$ cat src/rtl/seq_pkg.sv
// Shared definitions for the sequential scan arbiter: detector state codes,
// controller state codes and the default scanned word width.
package seq_pkg;

   localparam int W_DEFAULT = 8;

   typedef enum logic [1:0] {
      DET_A = 2'd0,
      DET_B = 2'd1,
      DET_C = 2'd2,
      DET_D = 2'd3
   } det_state_e;

   typedef enum logic [1:0] {
      ST_IDLE = 2'd0,
      ST_SCAN = 2'd1,
      ST_DONE = 2'd2
   } ctl_state_e;

endpackage

$ cat src/rtl/seq1001_det.sv
// Mealy recognizer for the bit pattern "1001", overlapping matches allowed.
// Ports:
//   clock  rising-edge clock
//   reset  asynchronous active-low reset (state -> A)
//   clear  synchronous return to A, wins over en
//   en     advance on x this cycle
//   x      serial input bit
//   z      high for the cycle in which the final '1' of "1001" is presented
//
// state | meaning
// A     | nothing useful seen
// B     | last bit was 1
// C     | seen "10"
// D     | seen "100"
module seq1001_det
   import seq_pkg::*;
(
   input  logic clock,
   input  logic reset,
   input  logic clear,
   input  logic en,
   input  logic x,
   output logic z
);

   det_state_e state_q, state_d;

   always_ff @(posedge clock or negedge reset) begin
      if (!reset) state_q <= DET_A;
      else        state_q <= state_d;
   end

   always_comb begin
      state_d = state_q;
      z       = 1'b0;
      if (clear) begin
         state_d = DET_A;
      end else if (en) begin
         case (state_q)
            DET_A: state_d = x ? DET_B : DET_A;
            DET_B: state_d = x ? DET_B : DET_C;
            DET_C: state_d = x ? DET_B : DET_D;
            DET_D: begin
               // Completing "1001" leaves the trailing 1 as the start of the next match.
               state_d = x ? DET_B : DET_A;
               z       = x;
            end
            default: state_d = DET_A;
         endcase
      end
   end

endmodule

$ cat src/rtl/seq_scan_arbiter.sv
// Two-requester round-robin arbiter that serially scans the granted word
// MSB first through a "1001" detector and reports the match count.
// Ports:
//   clock      rising-edge clock
//   reset      asynchronous active-low reset
//   req[1:0]   scan request per requester
//   data0/1    requester words, sampled in the grant cycle only
//   gnt[1:0]   one-hot grant, held from first SCAN cycle through DONE
//   busy       high in SCAN and DONE
//   z          raw detector output for the bit being scanned
//   done       one-cycle result-valid pulse
//   done_id    requester owning the value on match_cnt
//   match_cnt  number of "1001" occurrences in the scanned word
//
// state | meaning
// IDLE  | waiting for a request, results held
// SCAN  | shifting W bits into the detector, one per cycle
// DONE  | result valid for one cycle
module seq_scan_arbiter
   import seq_pkg::*;
#(
   parameter int W  = W_DEFAULT,
   parameter int CW = $clog2(W + 1)
) (
   input  logic          clock,
   input  logic          reset,
   input  logic [1:0]    req,
   input  logic [W-1:0]  data0,
   input  logic [W-1:0]  data1,
   output logic [1:0]    gnt,
   output logic          busy,
   output logic          z,
   output logic          done,
   output logic          done_id,
   output logic [CW-1:0] match_cnt
);

   ctl_state_e    state_q, state_d;
   logic [1:0]    gnt_q, gnt_d;
   logic [W-1:0]  shreg_q, shreg_d;
   logic [CW-1:0] bit_cnt_q, bit_cnt_d;
   logic [CW-1:0] match_cnt_q, match_cnt_d;
   logic          done_id_q, done_id_d;
   logic          prio_q, prio_d;   // requester favoured on a tie
   logic          pick;
   logic          det_clear, det_en, det_z;

   seq1001_det u_det (
      .clock (clock),
      .reset (reset),
      .clear (det_clear),
      .en    (det_en),
      .x     (shreg_q[W-1]),
      .z     (det_z)
   );

   always_ff @(posedge clock or negedge reset) begin
      if (!reset) begin
         state_q     <= ST_IDLE;
         gnt_q       <= 2'b00;
         shreg_q     <= '0;
         bit_cnt_q   <= '0;
         match_cnt_q <= '0;
         done_id_q   <= 1'b0;
         prio_q      <= 1'b0;
      end else begin
         state_q     <= state_d;
         gnt_q       <= gnt_d;
         shreg_q     <= shreg_d;
         bit_cnt_q   <= bit_cnt_d;
         match_cnt_q <= match_cnt_d;
         done_id_q   <= done_id_d;
         prio_q      <= prio_d;
      end
   end

   always_comb begin
      state_d     = state_q;
      gnt_d       = gnt_q;
      shreg_d     = shreg_q;
      bit_cnt_d   = bit_cnt_q;
      match_cnt_d = match_cnt_q;
      done_id_d   = done_id_q;
      prio_d      = prio_q;
      pick        = 1'b0;
      det_clear   = 1'b0;
      det_en      = 1'b0;
      case (state_q)
         ST_IDLE: begin
            if (req != 2'b00) begin
               // Tie goes to the pointer; a lone requester wins outright.
               pick        = (req == 2'b11) ? prio_q : req[1];
               gnt_d       = pick ? 2'b10 : 2'b01;
               shreg_d     = pick ? data1 : data0;
               bit_cnt_d   = CW'(W - 1);
               match_cnt_d = '0;
               done_id_d   = pick;
               prio_d      = ~pick;
               det_clear   = 1'b1;
               state_d     = ST_SCAN;
            end
         end
         ST_SCAN: begin
            det_en      = 1'b1;
            shreg_d     = {shreg_q[W-2:0], 1'b0};
            match_cnt_d = match_cnt_q + CW'(det_z);
            if (bit_cnt_q == '0) state_d = ST_DONE;
            else                 bit_cnt_d = bit_cnt_q - CW'(1);
         end
         ST_DONE: begin
            gnt_d   = 2'b00;
            state_d = ST_IDLE;
         end
         default: begin
            gnt_d   = 2'b00;
            state_d = ST_IDLE;
         end
      endcase
   end

   assign gnt       = gnt_q;
   assign busy      = (state_q != ST_IDLE);
   assign done      = (state_q == ST_DONE);
   assign done_id   = done_id_q;
   assign match_cnt = match_cnt_q;
   assign z         = det_z;

endmodule

$ cat config.mk
export PLATFORM = asap7
export DESIGN_NAME = seq_scan_arbiter
export DESIGN_NICKNAME = d
export VERILOG_FILES = /design/src/rtl/seq_pkg.sv /design/src/rtl/seq1001_det.sv /design/src/rtl/seq_scan_arbiter.sv
export SDC_FILE = /design/constraint.sdc
export NUM_CORES = 1
export LEC_CHECK = 0
export BUFFER_PORTS_ARGS = -buffer_cell BUFx2_ASAP7_75t_R
export CAP_MARGIN = 20
export CORE_MARGIN = 2.5
export CORE_UTILIZATION = 30
export CORNER = TC
export DETAILED_ROUTE_END_ITERATION = 8
export HOLD_SLACK_MARGIN = 10.0
export MAX_ROUTING_LAYER = M5
export PLACE_DENSITY = 0.61
export SLEW_MARGIN = 20
export SYNTH_ARGS = -nofsm -noshare
export SYNTH_HDL_FRONTEND = slang
export SYNTH_SLANG_ARGS = --single-unit
$ cat constraint.sdc
# times in ps, capacitances in fF
create_clock -name clock -period 260 [get_ports clock]
set_clock_uncertainty 10 [all_clocks]
set_input_delay 39 -clock clock [delete_from_list [all_inputs] [get_ports clock]]
set_output_delay 39 -clock clock [all_outputs]
set_load 2 [all_outputs]
==> results.py, run 1 <==
metrics = {
    "run_status": {
        "outcome": "finished, violations left",
        "failed_checks": "setup timing",
    },
    "critical_path": {
        "worstSetupEndpointType": "output pin",
        "cp-start-kind": "flip-flop",
        "worstPathMaxFanout": 3,
        "worst-setup-path-type": "flip-flop to output pin",
        "cp.required_ps": 211,
        "arrival_ps": 213,
    },
    "route": {
        "drt_pass1_iterations": 4,
        "wl_m3_um": 206,
        "routed.top_layer": "M5",
        "drt-m2-wl_um": 178,
        "wl_um": 457,
        "avgRoutedWirePerCell_um": 1.71,
        "routed-via-count": 1540,
        "wl_m4_um": 44,
        "postRouteAntennaNets": 0,
        "drt_iter0_markers": 62,
        "drc": 0,
        "via_per_inst": 5.75,
    },
    "sta": {
        "relSlewSlack_pct": 65.5,
        "slew_viol_final": 0,
        "finalHoldViolations": 0,
        "fin_ws_ps": -1.81,
        "tightest_slew_ps": 111,
        "rsz0062_at_grt": "true",
        "setup_violations": 2,
        "period_needed_ps": 262,
        "whs_ps": 16.1,
        "min_period_over_period_pct": 101,
        "fmax_mhz": 3820,
        "tns_ps": -3.04,
    },
    "yosys": {
        "avgSynthCellArea_sq_um": 0.140,
        "netlist_area_sq_um": 19.9,
        "synth.distinct_cells": 28,
        "synth_warnings": 1,
        "synthCells": 142,
        "synth_seq_area_share_pct": 45.8,
        "ys_seq_elements": 24,
    },
    "placement": {
        "gp_congestion": 0.571,
        "dp_hpwl_um": 350,
        "dpl-instance-area_sq_um": 24.8,
        "place.port_buffers": 29,
    },
    "clock_tree": {
        "cts_sinks": 24,
        "cts_buffers": 3,
        "htreeDepth": 1,
        "clock_path_buffers": 2,
        "cts_tree": "done",
        "path_clk_slew_ps": 41,
        "clockRootBuffer": "BUFx2",
        "clock_latency_ps": 50,
    },
    "floorplan": {
        "initial_core_util_pct": 31.5,
        "rows": 29,
        "io_pins": 30,
        "core_area_sq_um": 63.0,
        "die_area_sq_um": 173,
        "die_y_um": 13.1,
        "die_x_um": 13.1,
    },
    "grt": {
        "grt_pass1_wl_um": 725,
        "track_usage_pct": 4.18,
        "overflow": 0,
        "grt_pass1_vias": 1417,
        "grt_max_degree": 25,
    },
    "finish": {
        "finalInstanceArea_sq_um": 26.8,
        "area_delta_synth_final_pct": 35.0,
        "fin_nets": 231,
        "diodes": 0,
        "drive_above_1_share_pct": 45.2,
    },
    "hold_path": {
        "hp-class": "input port to async pin",
    },
    "power_and_ir_drop": {
        "p_leak_nw": 19.7,
        "peakVddDrop_mv": 4.05,
        "p_per_area_nw_per_um2": 21600,
    },
    "flow_run": {
        "drv_cap": 0,
    },
}
-- worst paths after layout --
kind | startpoint | to | slack, ps | cells after the start
max | state_q[0]$_DFFE_PN0P_ | z | -2 | 5
min | reset | shreg_q[0]$_DFFE_PN0P_ | 16 | 3
max reg2reg | state_q[0]$_DFFE_PN0P_ | bit_cnt_q[0]$_DFFE_PN0P_ | 8 | 6
min reg2reg | prio_q$_DFFE_PN0P_ | prio_q$_DFFE_PN0P_ | 49 | 1
max in group asynchronous | reset | bit_cnt_q[0]$_DFFE_PN0P_ | 192 | 3
min in group clock | data1[4] | shreg_q[4]$_DFFE_PN0P_ | 18 | 3
-- layout make-up --
type	count	area, sq um
Fill cell	335	36.2
Timing Repair Buffer	47	4.16
Tap cell	58	1.69
Inverter	25	1.20
Tie cell	24	1.05
Multi-Input combinational cell	86	9.23
Sequential cell	24	9.10
Clock buffer	4	0.394
-- state kept, by name (all words and copies together), names as in the netlist --
name           count
match_cnt          4
gnt                2
u_det.state_q      2
shreg_q            8
prio_q             1
bit_cnt_q          4
done_id            1
state_q            2
-- report_power, final --
group / switching (mW) / total, mW / internal (mW)
Combinational: 0.156 / 0.335 / 0.179
Clock: 0.0330 / 0.0579 / 0.0249
Sequential: 0.0274 / 0.187 / 0.159
-- placed cells by master, fill, tap and decap left out, drive strengths merged, types with 6 or more instances in the layout --
master / Yosys / final
TIEHI: 1 / 24
AO221: 7 / 7
NOR2: 6 / 6
OA21: 12 / 12
AO21: 15 / 15
AND2: 14 / 14
INV: 25 / 25
BUF: 6 / 51
DFFASRHQN: 24 / 24
-- routing by layer --
metal | up-vias | track usage, %
M3 | 68 | 5.82
M1 | 601 | -
M5 | 0 | 1.51
M4 | 20 | 1.49
M2 | 851 | 6.92
M7 | - | -
M6 | 0 | -
-- per-stage QoR --
step                      worst slack, ps  util (%)  power [mW]  instances
after CTS                           -5.81      42.1       0.577        266
after floorplan                      24.7         -       0.423        165
after global placement               22.2      39.3       0.480        253
after detailed placement             18.0      39.3       0.480        253
after global routing                -11.1      42.6       0.605        268
final                               -1.81      42.6       0.580        268
-- critical path, cell delays in order, from the launching register on --
cell	delay, ps
DFFASRHQNx1	70
BUFx6f	27
INVx6	7
AND2x4	18
AND2x2	22
BUFx6f	17
-- cells in the mapped netlist, drive strengths merged --
master	number	area share [%]
BUF	6	2.5
AND2	14	6.5
OR4	2	1.0
NAND2	3	1.6
TIEHI	1	0.22
AND3	4	1.8
AOI22	2	1.5
NOR2	6	2.6
XOR2	1	0.81
AO21	15	6.7
OAI21	2	1.2
AOI21	3	1.8
OA211	4	2.3
OA22	1	0.73
AND5	1	0.59
OA21	12	6.2
AOI211	1	0.88
AO32	4	2.3
DFFASRHQN	24	46
INV	25	5.6
AO221	7	5.7
OR3	4	1.8
-- repair_timing --
item | 4_1_cts | 5_1_grt
setup buffers | 6 | 2
resized for setup | 15 | 4
pin swaps | 2 | 1
endpoints found under the setup margin | 2 | 4
endpoints found under the hold margin | 25 | 0
hold buffers | 3 | 0
-- kinds of logic (layout without fill, tap and decap cells) --
group           count (synthesis)  count (layout)  synth area share [%]
compound gates                 51              51                  29.2
xor+xnor                        1               1                 0.808
buf+inv                        31              76                  8.08
flops                          24              24                  45.8
other cells                     1              24                 0.220
simple gates                   34              34                  15.9
(Power assumes the default switching activity.)
==> run 2, diff against run 1 <==
--- a/config.mk
+++ b/config.mk
@@ -10,7 +10,9 @@
 export CORE_MARGIN = 2.5
 export CORE_UTILIZATION = 30
 export CORNER = TC
+export CTS_BUF_LIST = BUFx4_ASAP7_75t_R BUFx8_ASAP7_75t_R
 export DETAILED_ROUTE_END_ITERATION = 8
+export GPL_TIMING_DRIVEN = 0
 export HOLD_SLACK_MARGIN = 10.0
 export MAX_ROUTING_LAYER = M5
 export PLACE_DENSITY = 0.61
==> run 2 against run 1 <==
The flow still finishes with violations (setup timing); clock-buffer cell count unchanged; register-to-register slack about the same; cell area down 0.98%; setup slack worse by 6.9 ps; die area is the same; via count increased by 2.1%; sequential share of layout area up 0.34 points; critical path depth is 1 lower; hold slack worse by 3.7 ps; utilization down 0.42 points; largest cell class unchanged; highest routed layer unchanged.
==> results.py, run 2 (same netlist as run 1, synthesis figures left out) <==
metrics = {
    "power_and_ir_drop": {
        "comb_power_share_pct": 55.9,
        "seq_power_share_pct": 32.4,
        "clkPwrFrac_pct": 11.8,
        "swShare_pct": 37.5,
        "p_total_mw": 0.580,
        "p_per_area_nw_per_um2": 21800,
        "p_sw_mw": 0.217,
        "p_leak_nw": 19.1,
        "internal_power_mw": 0.363,
        "peakVddDrop_mv": 5.11,
    },
    "finish": {
        "drive_above_1_share_pct": 44.2,
        "largest_register": "shreg_q",
        "utilization_pct": 42.1,
        "nFillCells": 354,
        "final_cell_mix": "33 x BUFx2, 24 x DFFASRHQNx1, 24 x TIEHIx1",
        "largest_reg_flops": 8,
        "seq_area_sq_um": 9.10,
        "final_common_cell": "BUFx2",
        "multi_input_area_sq_um": 9.29,
        "fin_nets": 229,
        "finalInstanceArea_sq_um": 26.6,
        "diodes": 0,
        "area_delta_synth_final_pct": 33.7,
    },
    "critical_path": {
        "worst-setup-path-type": "flip-flop to output pin",
        "worstSetupEndpointType": "output pin",
        "arrival_ps": 220,
        "cp.required_ps": 211,
        "worstPathMaxFanout": 3,
        "cp-start-kind": "flip-flop",
        "r2r_cells": 5,
    },
    "run_status": {
        "outcome": "finished, violations left",
        "failed_checks": "setup timing",
    },
    "hold_path": {
        "hold_depth": 3,
        "hp-class": "input port to flip-flop",
    },
    "floorplan": {
        "initial_core_util_pct": 31.5,
        "io_pins": 30,
        "rows": 29,
        "die_area_sq_um": 173,
        "die_y_um": 13.1,
        "core_area_sq_um": 63.0,
        "die_x_um": 13.1,
    },
    "route": {
        "via_per_inst": 5.91,
        "avgRoutedWirePerCell_um": 1.75,
        "drt_pass1_iterations": 3,
        "drc": 0,
        "wl_um": 465,
        "routed-via-count": 1572,
        "drt_iter0_markers": 35,
        "postRouteAntennaNets": 0,
    },
    "placement": {
        "place_ws_ps": 11.2,
        "dp_hpwl_um": 339,
        "gp_congestion": 0.578,
        "place.port_buffers": 29,
        "dpl-instance-area_sq_um": 24.7,
    },
    "sta": {
        "rsz0062_at_grt": "true",
        "fmax_mhz": 3720,
        "whs_ps": 12.4,
        "min_period_over_period_pct": 103,
        "tightest_slew_ps": 111,
        "period_needed_ps": 269,
        "relSlewSlack_pct": 65.5,
        "finalHoldViolations": 0,
        "setup_violations": 1,
        "slew_viol_final": 0,
        "fin_ws_ps": -8.73,
    },
    "clock_tree": {
        "cts_tree": "done",
        "cts_sinks": 24,
        "clockRootBuffer": "BUFx4",
        "clock_path_buffers": 2,
        "path_clk_slew_ps": 27,
        "cts_buffers": 3,
        "clock_latency_ps": 53,
        "htreeDepth": 1,
    },
    "grt": {
        "track_usage_pct": 4.12,
        "grt_pass1_vias": 1424,
        "grt_max_degree": 25,
        "grt_pass1_wl_um": 715,
        "overflow": 0,
    },
    "flow_run": {
        "drv_cap": 0,
    },
}
## run 2: area by class of cell
class	count	area share, %
plain buffers	6	2.20
clock buffers	4	1.81
inverters	25	4.39
multi-input cells	87	35.0
flip-flops and latches	24	34.3
well taps	58	6.37
tie cells	24	3.95
repair buffers	38	12.0
## run 2: per-layer routing
metal	global-route usage [%]	wire length [um]	up-vias
M7	-	0	-
M6	-	0	0
M5	1.10	25	0
M4	1.78	55	20
M3	5.43	202	81
M2	7.25	181	872
M1	-	-	599
## run 2: worst max-delay path, stage by stage, from the launching register on
cell and delay (ps):
DFFASRHQNx1 71, OR3x1 38, INVx1 15, AND2x2 24, BUFx6f 17
## run 2: metrics by stage
step           TNS (ps)  instances
3_5_place_dp          0        252
2_1_floorplan         0        165
5_1_grt           -13.0        266
4_1_cts           -8.29        265
6_report          -8.73        266
3_3_place_gp          0        252
## run 2: power by group through the flow
stage,clock (mW),combinational (mW),sequential [mW]
2_1_floorplan,0,0.234,0.189
3_3_place_gp,0,0.280,0.192
3_5_place_dp,0,0.280,0.193
4_1_cts,0.0689,0.318,0.188
5_1_grt,0.0713,0.340,0.191
6_report,0.0684,0.324,0.188
## run 2: worst paths after layout
check	start	endpoint	slack, ps
max in group asynchronous	reset	state_q[0]$_DFFE_PN0P_	194
worst max-delay path	shreg_q[7]$_DFFE_PN0P_	z	-9
worst min register to register	prio_q$_DFFE_PN0P_	prio_q$_DFFE_PN0P_	49
worst min-delay path	data1[0]	shreg_q[0]$_DFFE_PN0P_	12
min in group asynchronous	reset	done_id$_DFFE_PN0P_	17
worst max register to register	shreg_q[7]$_DFFE_PN0P_	match_cnt[3]$_DFFE_PN0P_	8
## run 2: repair_timing
action | in CTS | in global routing
gates cloned | 1 | 0
pin swaps | 2 | 3
endpoints found under the setup margin | 2 | 4
endpoints found under the hold margin | 24 | 0
gates resized for setup | 11 | 3
hold buffers | 2 | 0
setup buffers | 6 | 1
==> run 3, diff against run 2 <==
--- a/config.mk
+++ b/config.mk
@@ -16,6 +16,7 @@
 export HOLD_SLACK_MARGIN = 10.0
 export MAX_ROUTING_LAYER = M5
 export PLACE_DENSITY = 0.61
+export SETUP_SLACK_MARGIN = 20.0
 export SLEW_MARGIN = 20
 export SYNTH_ARGS = -nofsm -noshare
 export SYNTH_HDL_FRONTEND = slang
==> run 3 against run 2 <==
The run still ends with setup timing unresolved; register-to-register slack better by 4 ps; hold slack got worse by 0.40 ps; wire length up 3.0%; first-iteration DRC count grew 26%; largest power group unchanged.
==> results.py, run 3 (same netlist as run 1, synthesis figures left out) <==
metrics = {
    "power_and_ir_drop": {
        "p_sw_mw": 0.224,
        "swShare_pct": 36.9,
        "seq_power_share_pct": 30.9,
        "peakVddDrop_mv": 5.10,
        "p_leak_nw": 20.8,
        "internal_power_mw": 0.383,
        "clkPwrFrac_pct": 11.3,
        "p_per_area_nw_per_um2": 22000,
        "comb_power_share_pct": 57.8,
    },
    "run_status": {
        "outcome": "finished, violations left",
        "failed_checks": "setup timing",
    },
    "finish": {
        "largest_reg_flops": 8,
        "diodes": 0,
        "final_cell_mix": "31 x BUFx2, 24 x DFFASRHQNx1, 24 x TIEHIx1",
        "largest_register": "shreg_q",
        "area_delta_synth_final_pct": 38.5,
        "final_common_cell": "BUFx2",
        "drive_above_1_share_pct": 46.5,
        "finalNonFillerCells": 275,
        "fin_nets": 238,
        "finalInstanceArea_sq_um": 27.5,
    },
    "sta": {
        "fmax_mhz": 3730,
        "relSlewSlack_pct": 65.7,
        "min_period_over_period_pct": 103,
        "setup_violations": 1,
        "whs_ps": 12.0,
        "rsz0062_at_grt": "true",
        "tightest_slew_ps": 110,
        "slew_viol_final": 0,
        "finalHoldViolations": 0,
        "period_needed_ps": 268,
        "fin_ws_ps": -7.74,
    },
    "placement": {
        "dp_hpwl_um": 339,
        "dpl.cell_count": 252,
        "gp_congestion": 0.578,
        "dpl-instance-area_sq_um": 24.7,
        "place.port_buffers": 29,
    },
    "critical_path": {
        "crit_start": "shreg_q[7]$_DFFE_PN0P_",
        "critPathSlowestCell": "DFFASRHQNx1",
        "arrival_ps": 219,
        "critPathTopFamily": "flip-flops",
        "cp.required_ps": 211,
        "cp.depth": 4,
        "worst-setup-path-type": "flip-flop to output pin",
        "r2r_cells": 6,
        "worstPathMaxFanout": 3,
        "cpPeakStageDelay_ps": 70,
        "cp-start-kind": "flip-flop",
        "reg2reg_from": "state_q[0]$_DFFE_PN0P_",
        "crit_chain": "OR3x1, INVx1, AND2x2, BUFx6f",
        "worstSetupEndpointType": "output pin",
        "crit_buf_inv": 2,
    },
    "floorplan": {
        "initial_core_util_pct": 31.5,
        "io_pins": 30,
        "die_x_um": 13.1,
        "die_area_sq_um": 173,
        "core_area_sq_um": 63.0,
        "rows": 29,
        "die_y_um": 13.1,
    },
    "route": {
        "drc": 0,
        "postRouteAntennaNets": 0,
        "wl_um": 479,
        "drt_iter0_markers": 44,
        "avgRoutedWirePerCell_um": 1.74,
        "drt_pass1_iterations": 4,
        "via_per_inst": 5.75,
        "routed-via-count": 1580,
    },
    "clock_tree": {
        "clockRootBuffer": "BUFx4",
        "cts_sinks": 24,
        "cts_buffers": 3,
        "cts_tree": "done",
        "htreeDepth": 1,
        "clock_latency_ps": 53,
        "clock_path_buffers": 2,
        "path_clk_slew_ps": 27,
    },
    "grt": {
        "grt_pass1_vias": 1450,
        "overflow": 0,
        "track_usage_pct": 4.22,
        "grt_pass1_wl_um": 728,
        "grt_max_degree": 25,
    },
    "hold_path": {
        "hold_depth": 3,
        "hp-start": "data1[0]",
        "hp-class": "input port to flip-flop",
    },
    "flow_run": {
        "drv_cap": 0,
    },
}
run 3: metrics by stage:
stage | setup TNS [ps] | utilization (%) | power, mW | worst slack (ps)
2_1_floorplan | 0 | - | 0.423 | 24.7
3_3_place_gp | 0 | 39.2 | 0.472 | 11.1
6_report | -7.74 | 43.7 | 0.606 | -7.74
4_1_cts | -8.29 | 42.8 | 0.589 | -8.29
3_5_place_dp | 0 | 39.2 | 0.473 | 11.2
5_1_grt | -13.0 | 43.7 | 0.630 | -13.0
run 3: final cells by class:
type / count / area [sq um]
flip-flops and latches: 24 / 9.10
well taps: 58 / 1.69
clock buffers: 4 / 0.481
plain buffers: 6 / 0.598
tie cells: 24 / 1.05
fillers: 357 / 35.5
repair buffers: 47 / 4.08
multi-input cells: 87 / 9.35
inverters: 25 / 1.17
run 3: path summary, 6_finish.rpt:
check	to	slack [ps]
worst min register to register	bit_cnt_q[3]$_DFFE_PN0P_	58
min in group asynchronous	done_id$_DFFE_PN0P_	18
worst min-delay path	shreg_q[0]$_DFFE_PN0P_	12
worst max-delay path	z	-8
worst max register to register	shreg_q[6]$_DFFE_PN0P_	12
max in group asynchronous	state_q[0]$_DFFE_PN0P_	195
run 3: power by group through the flow:
stage	Sequential, mW	Combinational [mW]	Clock [mW]
CTS	0.188	0.332	0.0689
finish	0.187	0.351	0.0685
floorplan	0.189	0.234	0
global placement	0.192	0.280	0
detailed placement	0.193	0.280	0
global route	0.190	0.369	0.0713
run 3: timing repair:
action,CTS,global route
pin swaps,12,7
hold buffers,2,0
setup endpoints to repair,13,20
endpoints found under the hold margin,24,0
gates resized for setup,18,1
setup buffers,10,6
gates cloned,1,0
run 3: worst reg2reg max path, stage by stage, from the launching register on:
cell and delay, ps:
DFFASRHQNx1 63, BUFx6f 24, BUFx12f 19, OA211x2 43
AOI21x1 29, AND2x2 25, AO221x2 20
run 3: layer usage:
layer  global-route usage, %  vias to the layer above  routed length, um
M1                         -                      617                  -
M2                      7.39                      860                182
M3                      5.63                       83                213
M4                      1.80                       20                 57
M5                      1.10                        0                 25
M6                         -                        0                  0
M7                         -                        -                  0
